## config.mk

```make
export PLATFORM = asap7
export DESIGN_NAME = uart_baud_gen
export DESIGN_NICKNAME = d
export VERILOG_FILES = /design/src/rtl/uart_baud_gen.sv
export SDC_FILE = /design/constraint.sdc
export NUM_CORES = 1
export LEC_CHECK = 0
export ABC_CLOCK_PERIOD_IN_PS = 390
export BUFFER_PORTS_ARGS = -buffer_cell BUFx2_ASAP7_75t_R
export CAP_MARGIN = 20
export CORE_UTILIZATION = 59
export CORNER = TC
export CTS_CLUSTER_SIZE = 8
export DETAILED_ROUTE_END_ITERATION = 8
export PLACE_DENSITY = 0.82
export REMOVE_ABC_BUFFERS = 1
export SETUP_SLACK_MARGIN = 50.0
export SYNTH_ARGS = -nofsm -noshare
export SYNTH_HDL_FRONTEND = slang
export SYNTH_SLANG_ARGS = --single-unit
export TNS_END_PERCENT = 30
```

## constraint.sdc

```tcl
# times in ps, capacitances in fF
create_clock -name CLK -period 390 [get_ports CLK]
set_input_delay 58.5 -clock CLK [delete_from_list [all_inputs] [get_ports CLK]]
set_output_delay 58.5 -clock CLK [all_outputs]
set_load 0.5 [all_outputs]
```

## src/rtl/uart_baud_gen.sv

```systemverilog
// Baud-rate generator: integer-plus-fraction clock divider producing an
// oversample tick, a per-bit transmit pulse and the current oversample phase.
module uart_baud_gen #(
  parameter int BAUD_WIDTH = 16,
  parameter int FRAC_WIDTH = 3,
  parameter int OVS_LOG2   = 4
) (
  input  logic                                           CLK,
  input  logic                                           RESET_N,
  input  logic                                           EN,
  input  logic [BAUD_WIDTH-1:0]                          BAUD_VAL,
  input  logic [((FRAC_WIDTH > 0) ? FRAC_WIDTH : 1)-1:0] BAUD_FRAC,
  input  logic                                           OVS_SYNC,
  output logic                                           BAUD_TICK,
  output logic                                           XMIT_PULSE,
  output logic [OVS_LOG2-1:0]                            OVS_PHASE
);

  // One extra bit so BAUD_VAL plus a fraction carry can never wrap.
  localparam int CW = BAUD_WIDTH + 1;

  logic [CW-1:0]       cnt;
  logic [CW-1:0]       cnt_nxt;
  logic [OVS_LOG2-1:0] ovs;
  logic [OVS_LOG2-1:0] ovs_nxt;
  logic                tick_r;
  logic                tick_nxt;
  logic                xmit_r;
  logic                xmit_nxt;
  logic                carry;
  logic                div_event;
  logic                sync_load;

  assign sync_load = EN & OVS_SYNC;
  assign div_event = EN & ~OVS_SYNC & (cnt == '0);

  generate
    if (FRAC_WIDTH > 0) begin : g_frac
      logic [FRAC_WIDTH-1:0] acc;
      logic [FRAC_WIDTH:0]   frac_sum;

      assign frac_sum = {1'b0, acc} + {1'b0, BAUD_FRAC};
      assign carry    = frac_sum[FRAC_WIDTH];

      always_ff @(posedge CLK or negedge RESET_N) begin
        if (!RESET_N) begin
          acc <= '0;
        end else if (sync_load) begin
          acc <= '0;
        end else if (div_event) begin
          acc <= frac_sum[FRAC_WIDTH-1:0];
        end
      end
    end else begin : g_nofrac
      logic unused_frac;
      assign unused_frac = ^BAUD_FRAC;
      assign carry       = 1'b0;
    end
  endgenerate

  // Sync wins over a coincident divider event and reloads without a tick.
  always_comb begin
    cnt_nxt  = cnt;
    ovs_nxt  = ovs;
    tick_nxt = 1'b0;
    xmit_nxt = 1'b0;
    if (sync_load) begin
      cnt_nxt = {1'b0, BAUD_VAL};
      ovs_nxt = '0;
    end else if (div_event) begin
      cnt_nxt  = {1'b0, BAUD_VAL} + CW'(carry);
      ovs_nxt  = ovs + OVS_LOG2'(1);
      tick_nxt = 1'b1;
      xmit_nxt = &ovs;
    end else if (EN) begin
      cnt_nxt = cnt - CW'(1);
    end
  end

  always_ff @(posedge CLK or negedge RESET_N) begin
    if (!RESET_N) begin
      cnt    <= '0;
      ovs    <= '0;
      tick_r <= 1'b0;
      xmit_r <= 1'b0;
    end else begin
      cnt    <= cnt_nxt;
      ovs    <= ovs_nxt;
      tick_r <= tick_nxt;
      xmit_r <= xmit_nxt;
    end
  end

  assign BAUD_TICK  = tick_r;
  assign XMIT_PULSE = xmit_r;
  assign OVS_PHASE  = ovs;

endmodule

```

==> flow_summary_export.csv, run 1 <==
group,metric,value,unit
synth,synth-compound-area-share,0.2434,
route,drc,0,
synth,synth-seq-cells,26,
setup_path,crit_path_max_fanout,6,
clock_tree,cts_tree,"done",
floorplanning,num_io_pins,29,
synth,synth_comb_area_leader,"simple AND/OR/NAND/NOR gates",
synth,synth.distinct_cells,41,
floorplanning,num_rows,27,
route,via_per_inst,7.360,
global_routing,gr-usage-all-layers,0.1000,
layout,num_antenna_cells,0,
route,first_pass_iters,4,
synth,synth_top_cell_area_share,0.2928,
floorplanning,dieHeight,9.553,um
floorplanning,core_area,54.72,um^2
clock_tree,ctsHtreeMaxLevel,1,
timing,slew_headroom,0.6131,
synth,syn-instance-count,258,
synth,synth_top_area_cell,"DFFASRHQNx1",
placed_design,place_area,37.63,um^2
setup_path,cp-start-kind,"flop",
setup_path,crit_arrival,371,ps
synth,synthAdderAreaFrac,0.006063,
route,drt-total-wl,705,um
synth,syn_area_per_cell,0.1305,um^2
run,drv_cap,0,
route,ant_nets,0,
synth,yosys-top-cells-area,"DFFASRHQNx1 (29%), XNOR2x2 (5.7%), AO21x1 (5.2%), INVx1 (5.1%), AND3x1 (4.7%)",
layout,drive_above_1_share,0.3429,
synth,synth_most_common_cell,"INVx1",
setup_path,path_class,"reg2reg",
setup_path,max_stage_delay,84,ps
clock_tree,cts_resized,0,
placed_design,dp_hpwl,526,um
layout,multi_input_area,21.23,um^2
synth,synthFlopType,"DFFASRHQNx1",
timing,rsz0062_at_grt,"false",
layout,fin_util,0.7069,
timing,worstMarginPinSlew,123.8,ps
outcome,status,"finished, final reports clean",
hold_path,worstHoldPathType,"in2async",
layout,finalInstanceArea,38.68,um^2
layout,areaGrowthSynthToFinish,14.90,%
pwr,leakage,27.12,nW
clock_tree,cts_sinks,26,
clock_tree,clk_pin_slew,50,ps
timing,period_needed,329.1,ps
timing,timing.setup.tns,0,ps
placed_design,gp_congestion,0.5413,
global_routing,grt_max_degree,27,
synth,ys_warn_count,1,
clock_tree,ctsHoldBuffers,0,
setup_path,crit_buf_inv,1,
route,drtIter0Drc,73,
floorplanning,dieArea,91.26,um^2
setup_path,critPathCaptureType,"flop",
pwr,irDropWorstVdd,1.468,mV
timing,finalHoldViolations,0,
clock_tree,cts-buffers-inserted,3,
synth,async_flop_share,1.000,
synth,synth-simple-area-share,0.3097,
global_routing,grt_pass1_vias,2523,
clock_tree,cts_root_buf,"BUFx2",
setup_path,required,432,ps
route,avgRoutedWirePerCell,1.911,um
timing,finClkSkew,6.214,ps
route,vias,2716,
synth,syn_area,33.67,um^2
timing,period_share,0.8440,
setup_path,slowest_stage,"DFFASRHQNx1",
clock_tree,insertion_delay,54,ps
pwr,p_per_area,4869,nW/um^2
timing,report.final.setup_viol,0,
global_routing,grt_overflow,0,
placed_design,io_buffers,28,
timing,maxSlewViolCount,0,
layout,fin_nets,340,
synth,ys_seq_area_frac,0.2928,
synth,synthXorXnorAreaFrac,0.07146,
floorplanning,die_w,9.553,um
layout,fill_cells,298,
global_routing,grt_pass1_wl,1146,um
synth,synth_commonest_cells,"INVx1 (39), DFFASRHQNx1 (26), AO21x1 (20)",
floorplanning,initial_core_util,0.6152,
timing,max_freq,3.038,GHz
clock_tree,clockBufferDepth,2,
setup_path,crit_chain,"AND4x1 -> AND5x2 -> AND4x2 -> BUFx3 -> AO21x1 -> AND3x1",
layout,regArea,9.856,um^2
setup_path,critPathTopFamily,"simple AND/OR/NAND/NOR gates",
-- registers in the layout, summed over array words and instances (netlist names) --
signal and flops:
OVS_PHASE 4, XMIT_PULSE 1, BAUD_TICK 1, cnt 17, g_frac.acc 3
-- cells in the final DEF (no fill, tap or decap), types with 4 or more instances in the layout --
cell and count:
INVx1 39, BUFx2 31, DFFASRHQNx1 26, TIEHIx1 26, AO21x1 20, AND3x1 18
AND2x2 16, OR3x1 14, AND4x1 12, NAND2x1 12, XNOR2x2 12, OA21x2 8
BUFx3 8, AOI21x1 7, AO22x1 6, OAI21x1 6, NOR2x1 6, AO222x2 5
AND5x2 4, AND4x2 4
-- power by group --
part           leakage [nW]  switching [mW]  internal, mW  total [mW]
sequential             4.12          0.0120        0.0654      0.0774
clock                 0.281          0.0263       0.00917      0.0355
combinational          22.7          0.0352        0.0402      0.0755
total                  27.1          0.0735         0.115       0.188
-- final timing paths --
check	startpoint	endpoint	slack [ps]	cells after the start
min	RESET_N	g_frac.acc[2]$_DFFE_PN0P_	16	1
min in group CLK	BAUD_VAL[1]	cnt[1]$_DFFE_PN0P_	26	2
max reg2reg	cnt[7]$_DFFE_PN0P_	g_frac.acc[0]$_DFFE_PN0P_	61	6
min reg2reg	OVS_PHASE[3]$_DFFE_PN0P_	XMIT_PULSE$_DFF_PN0_	74	2
max in group asynchronous	RESET_N	cnt[1]$_DFFE_PN0P_	344	1
max	cnt[7]$_DFFE_PN0P_	g_frac.acc[0]$_DFFE_PN0P_	61	6
-- repair_timing --
action	4_1_cts	5_1_grt
setup endpoints to repair	3	2
hold endpoints to repair	0	0
setup buffers	6	2
cloned	0	0
-- cell type report --
type,instances,share of cell area
multi-input cells,183,0.5488
repair buffers,37,0.07463
tie cells,26,0.02940
flip-flops and latches,26,0.2548
clock inverters,1,0.001885
well taps,54,0.04071
clock buffers,3,0.005654
inverters,39,0.04410
-- layer usage --
metal	up-vias	GRT usage	wire (um)
M7	-	0	0
M6	0	0	0
M4	27	0.01837	62
M3	180	0.2089	355
M2	1495	0.2278	260
M5	0	0.02879	26
M1	1014	-	-
-- stage by stage --
stage	cells	total power, mW	hold WS, ps	setup WS, ps
floorplan	274	0.1338	37.34	57.41
global placement	357	0.1489	75.72	47.51
detailed placement	357	0.1499	77.39	42.31
CTS	367	0.1864	17.42	60.04
global route	369	0.1945	16.54	51.92
finish	369	0.1883	16.41	60.85
-- kinds of logic after synthesis --
group / count (synthesis)
buf+inv: 48
flops: 26
other cells: 1
simple gates: 100
xor+xnor: 15
compound gates: 67
fa+ha+maj: 1
Power figures use the tool's default switching activity.
==> inputs of run 2 (changes only) <==
--- a/config.mk
+++ b/config.mk
@@ -5,14 +5,14 @@
 export SDC_FILE = /design/constraint.sdc
 export NUM_CORES = 1
 export LEC_CHECK = 0
-export ABC_CLOCK_PERIOD_IN_PS = 390
+export ABC_CLOCK_PERIOD_IN_PS = 280
 export BUFFER_PORTS_ARGS = -buffer_cell BUFx2_ASAP7_75t_R
 export CAP_MARGIN = 20
-export CORE_UTILIZATION = 59
+export CORE_UTILIZATION = 54
 export CORNER = TC
 export CTS_CLUSTER_SIZE = 8
 export DETAILED_ROUTE_END_ITERATION = 8
-export PLACE_DENSITY = 0.82
+export PLACE_DENSITY = 0.79
 export REMOVE_ABC_BUFFERS = 1
 export SETUP_SLACK_MARGIN = 50.0
 export SYNTH_ARGS = -nofsm -noshare
==> constraint.sdc (replaced) <==
# times in ps, capacitances in fF
create_clock -name CLK -period 280 [get_ports CLK]
set_input_delay 42 -clock CLK [delete_from_list [all_inputs] [get_ports CLK]]
set_output_delay 42 -clock CLK [all_outputs]
set_load 0.5 [all_outputs]
==> flow_summary_export.csv, run 2 (synthesis results as in run 1) <==
group,metric,value,unit
timing,max_freq,3.266,GHz
hold_path,hold_end,"cnt[12]$_DFFE_PN0P_",
global_routing,gr-usage-m3,0.2110,
clock_tree,insertion_delay,55,ps
hold_path,worstHoldPathType,"in2reg",
outcome,violations,"negative setup slack",
setup_path,rr_worst_depth,7,
route,drc,0,
clock_tree,clk_pin_slew,52,ps
layout,final_common_cell,"BUFx3",
setup_path,crit_arrival,343,ps
setup_path,regToRegEndpoint,"cnt[7]$_DFFE_PN0P_",
timing,report.final.setup_viol,22,
floorplanning,num_io_pins,29,
route,avgRoutedWirePerCell,1.906,um
hold_path,worst_hold_startpoint,"BAUD_VAL[12]",
timing,finClkSkew,7.908,ps
floorplanning,initial_core_util,0.5687,
setup_path,critPathCaptureType,"flop",
setup_path,required,317,ps
global_routing,grt_use_m4,0.01819,
placed_design,dp_hpwl,598,um
global_routing,gr-usage-all-layers,0.09975,
setup_path,r2r_setup_slack,-26,ps
timing,timing.setup.tns,-260.3,ps
layout,fill_cells,307,
route,vias,2973,
timing,period_needed,306.2,ps
timing,maxSlewViolCount,0,
setup_path,path_class,"reg2reg",
layout,areaGrowthSynthToFinish,29.62,%
layout,final_cells,417,
layout,regArea,9.856,um^2
route,via_per_inst,7.129,
layout,largest_register,"cnt",
timing,worstMarginPinSlew,124.9,ps
layout,fin_util,0.7372,
global_routing,grt_pass1_wl,1273,um
placed_design,placed_cells,400,
pwr,irDropWorstVdd,2.132,mV
pwr,totalPowerFinal,0.2851,mW
layout,fin_nets,386,
clock_tree,clockBufferDepth,2,
timing,setup_ws,-26.18,ps
route,ant_nets,0,
clock_tree,cts_root_buf,"BUFx2",
timing,slew_headroom,0.6097,
setup_path,crit_path_max_fanout,11,
placed_design,io_buffers,28,
route,first_pass_iters,4,
route,drtIter0Drc,44,
clock_tree,cts-buffers-inserted,3,
pwr,p_per_area,6534,nW/um^2
layout,final_cell_mix,"BUFx3 (46), INVx1 (37), BUFx2 (32), DFFASRHQNx1 (26), TIEHIx1 (26)",
layout,multi_input_area,21.68,um^2
placed_design,gp_congestion,0.5672,
outcome,status,"finished with violations",
hold_path,holdPathStages,2,
clock_tree,cts_tree,"done",
setup_path,worstReg2RegStart,"g_frac.acc[2]$_DFFE_PN0P_",
floorplanning,num_rows,28,
global_routing,grt_overflow,0,
layout,largest_reg_flops,17,
floorplanning,core_area,59.19,um^2
timing,finalHoldViolations,0,
timing,period_share,1.094,
global_routing,use_m2,0.2308,
clock_tree,cts_sinks,26,
global_routing,grt_pass1_vias,2725,
global_routing,grt_max_degree,27,
route,drt-total-wl,795,um
global_routing,top_usage_layer,"M2",
floorplanning,dieHeight,9.895,um
floorplanning,die_w,9.895,um
clock_tree,ctsHtreeMaxLevel,1,
run,drv_cap,0,
timing,fin_hold_ws,9.240,ps
layout,drive_above_1_share,0.4488,
floorplanning,dieArea,97.91,um^2
timing,rsz0062_at_grt,"true",
setup_path,cp-start-kind,"flop",
layout,num_antenna_cells,0,
pwr,leakage,35.89,nW
[run 2: changes by cell type in the layout (fill, tap and decap cells not counted), sizes merged]
cell  before  now
BUF       40   86
[run 2: timing repair]
action	CTS	global route
resized for setup	11	4
setup endpoints to repair	26	27
hold buffers	0	1
pin swaps	21	4
setup buffers	11	1
endpoints found under the hold margin	0	1
[run 2: stage by stage]
step,cell area (um^2),worst slack (ps)
after global placement,41.39,-27.27
after floorplan,33.93,-52.59
after global routing,43.64,-28.25
after CTS,43.23,-17.28
after detailed placement,41.39,-30.15
final,43.64,-26.18
[run 2: final cells by class]
| cell class | count | area share |
|---|---|---|
| inverter | 39 | 0.03976 |
| sequential | 26 | 0.2259 |
| tap | 56 | 0.03742 |
| timing repair buffer | 83 | 0.1674 |
| clock buffer | 3 | 0.005012 |
| tie | 26 | 0.02606 |
| clock inverter | 1 | 0.001671 |
| multi-input combinational | 183 | 0.4968 |
[run 2: where the power goes]
| group | switching, mW | internal [mW] | total [mW] | leakage [nW] |
|---|---|---|---|---|
| registers | 0.0105 | 0.0911 | 0.102 | 4.12 |
| logic | 0.0618 | 0.0728 | 0.135 | 31.5 |
| clock network | 0.0361 | 0.0127 | 0.0489 | 0.281 |
| total | 0.108 | 0.177 | 0.285 | 35.9 |
[run 2: metal layers]
metal / share of wire / wire, um
M7: 0 / 0
M6: 0 / 0
M5: 0.030 / 24
M4: 0.13 / 103
M3: 0.50 / 396
M2: 0.34 / 271
[run 2: worst max-delay path by stage]
stage                                 to  slack [ps]                      start  depth (start not counted)
floorplan            cnt[16]$_DFFE_PN0P_         -53         cnt[0]$_DFFE_PN0P_                          6
detailed placement  XMIT_PULSE$_DFF_PN0_         -30         cnt[4]$_DFFE_PN0P_                          7
CTS                   cnt[7]$_DFFE_PN0P_         -17  g_frac.acc[2]$_DFFE_PN0P_                          8
global route          cnt[7]$_DFFE_PN0P_         -28  g_frac.acc[2]$_DFFE_PN0P_                          7
finish                cnt[7]$_DFFE_PN0P_         -26  g_frac.acc[2]$_DFFE_PN0P_                          7
global placement    XMIT_PULSE$_DFF_PN0_         -27         cnt[4]$_DFFE_PN0P_                          7
[run 2: critical path, cell delays in order (launching register included)]
cell and delay (ps):
DFFASRHQNx1 81, INVx1 26, AO211x2 35, AND5x1 47
BUFx6f 26, AND4x1 33, OR3x1 17, AO21x1 19
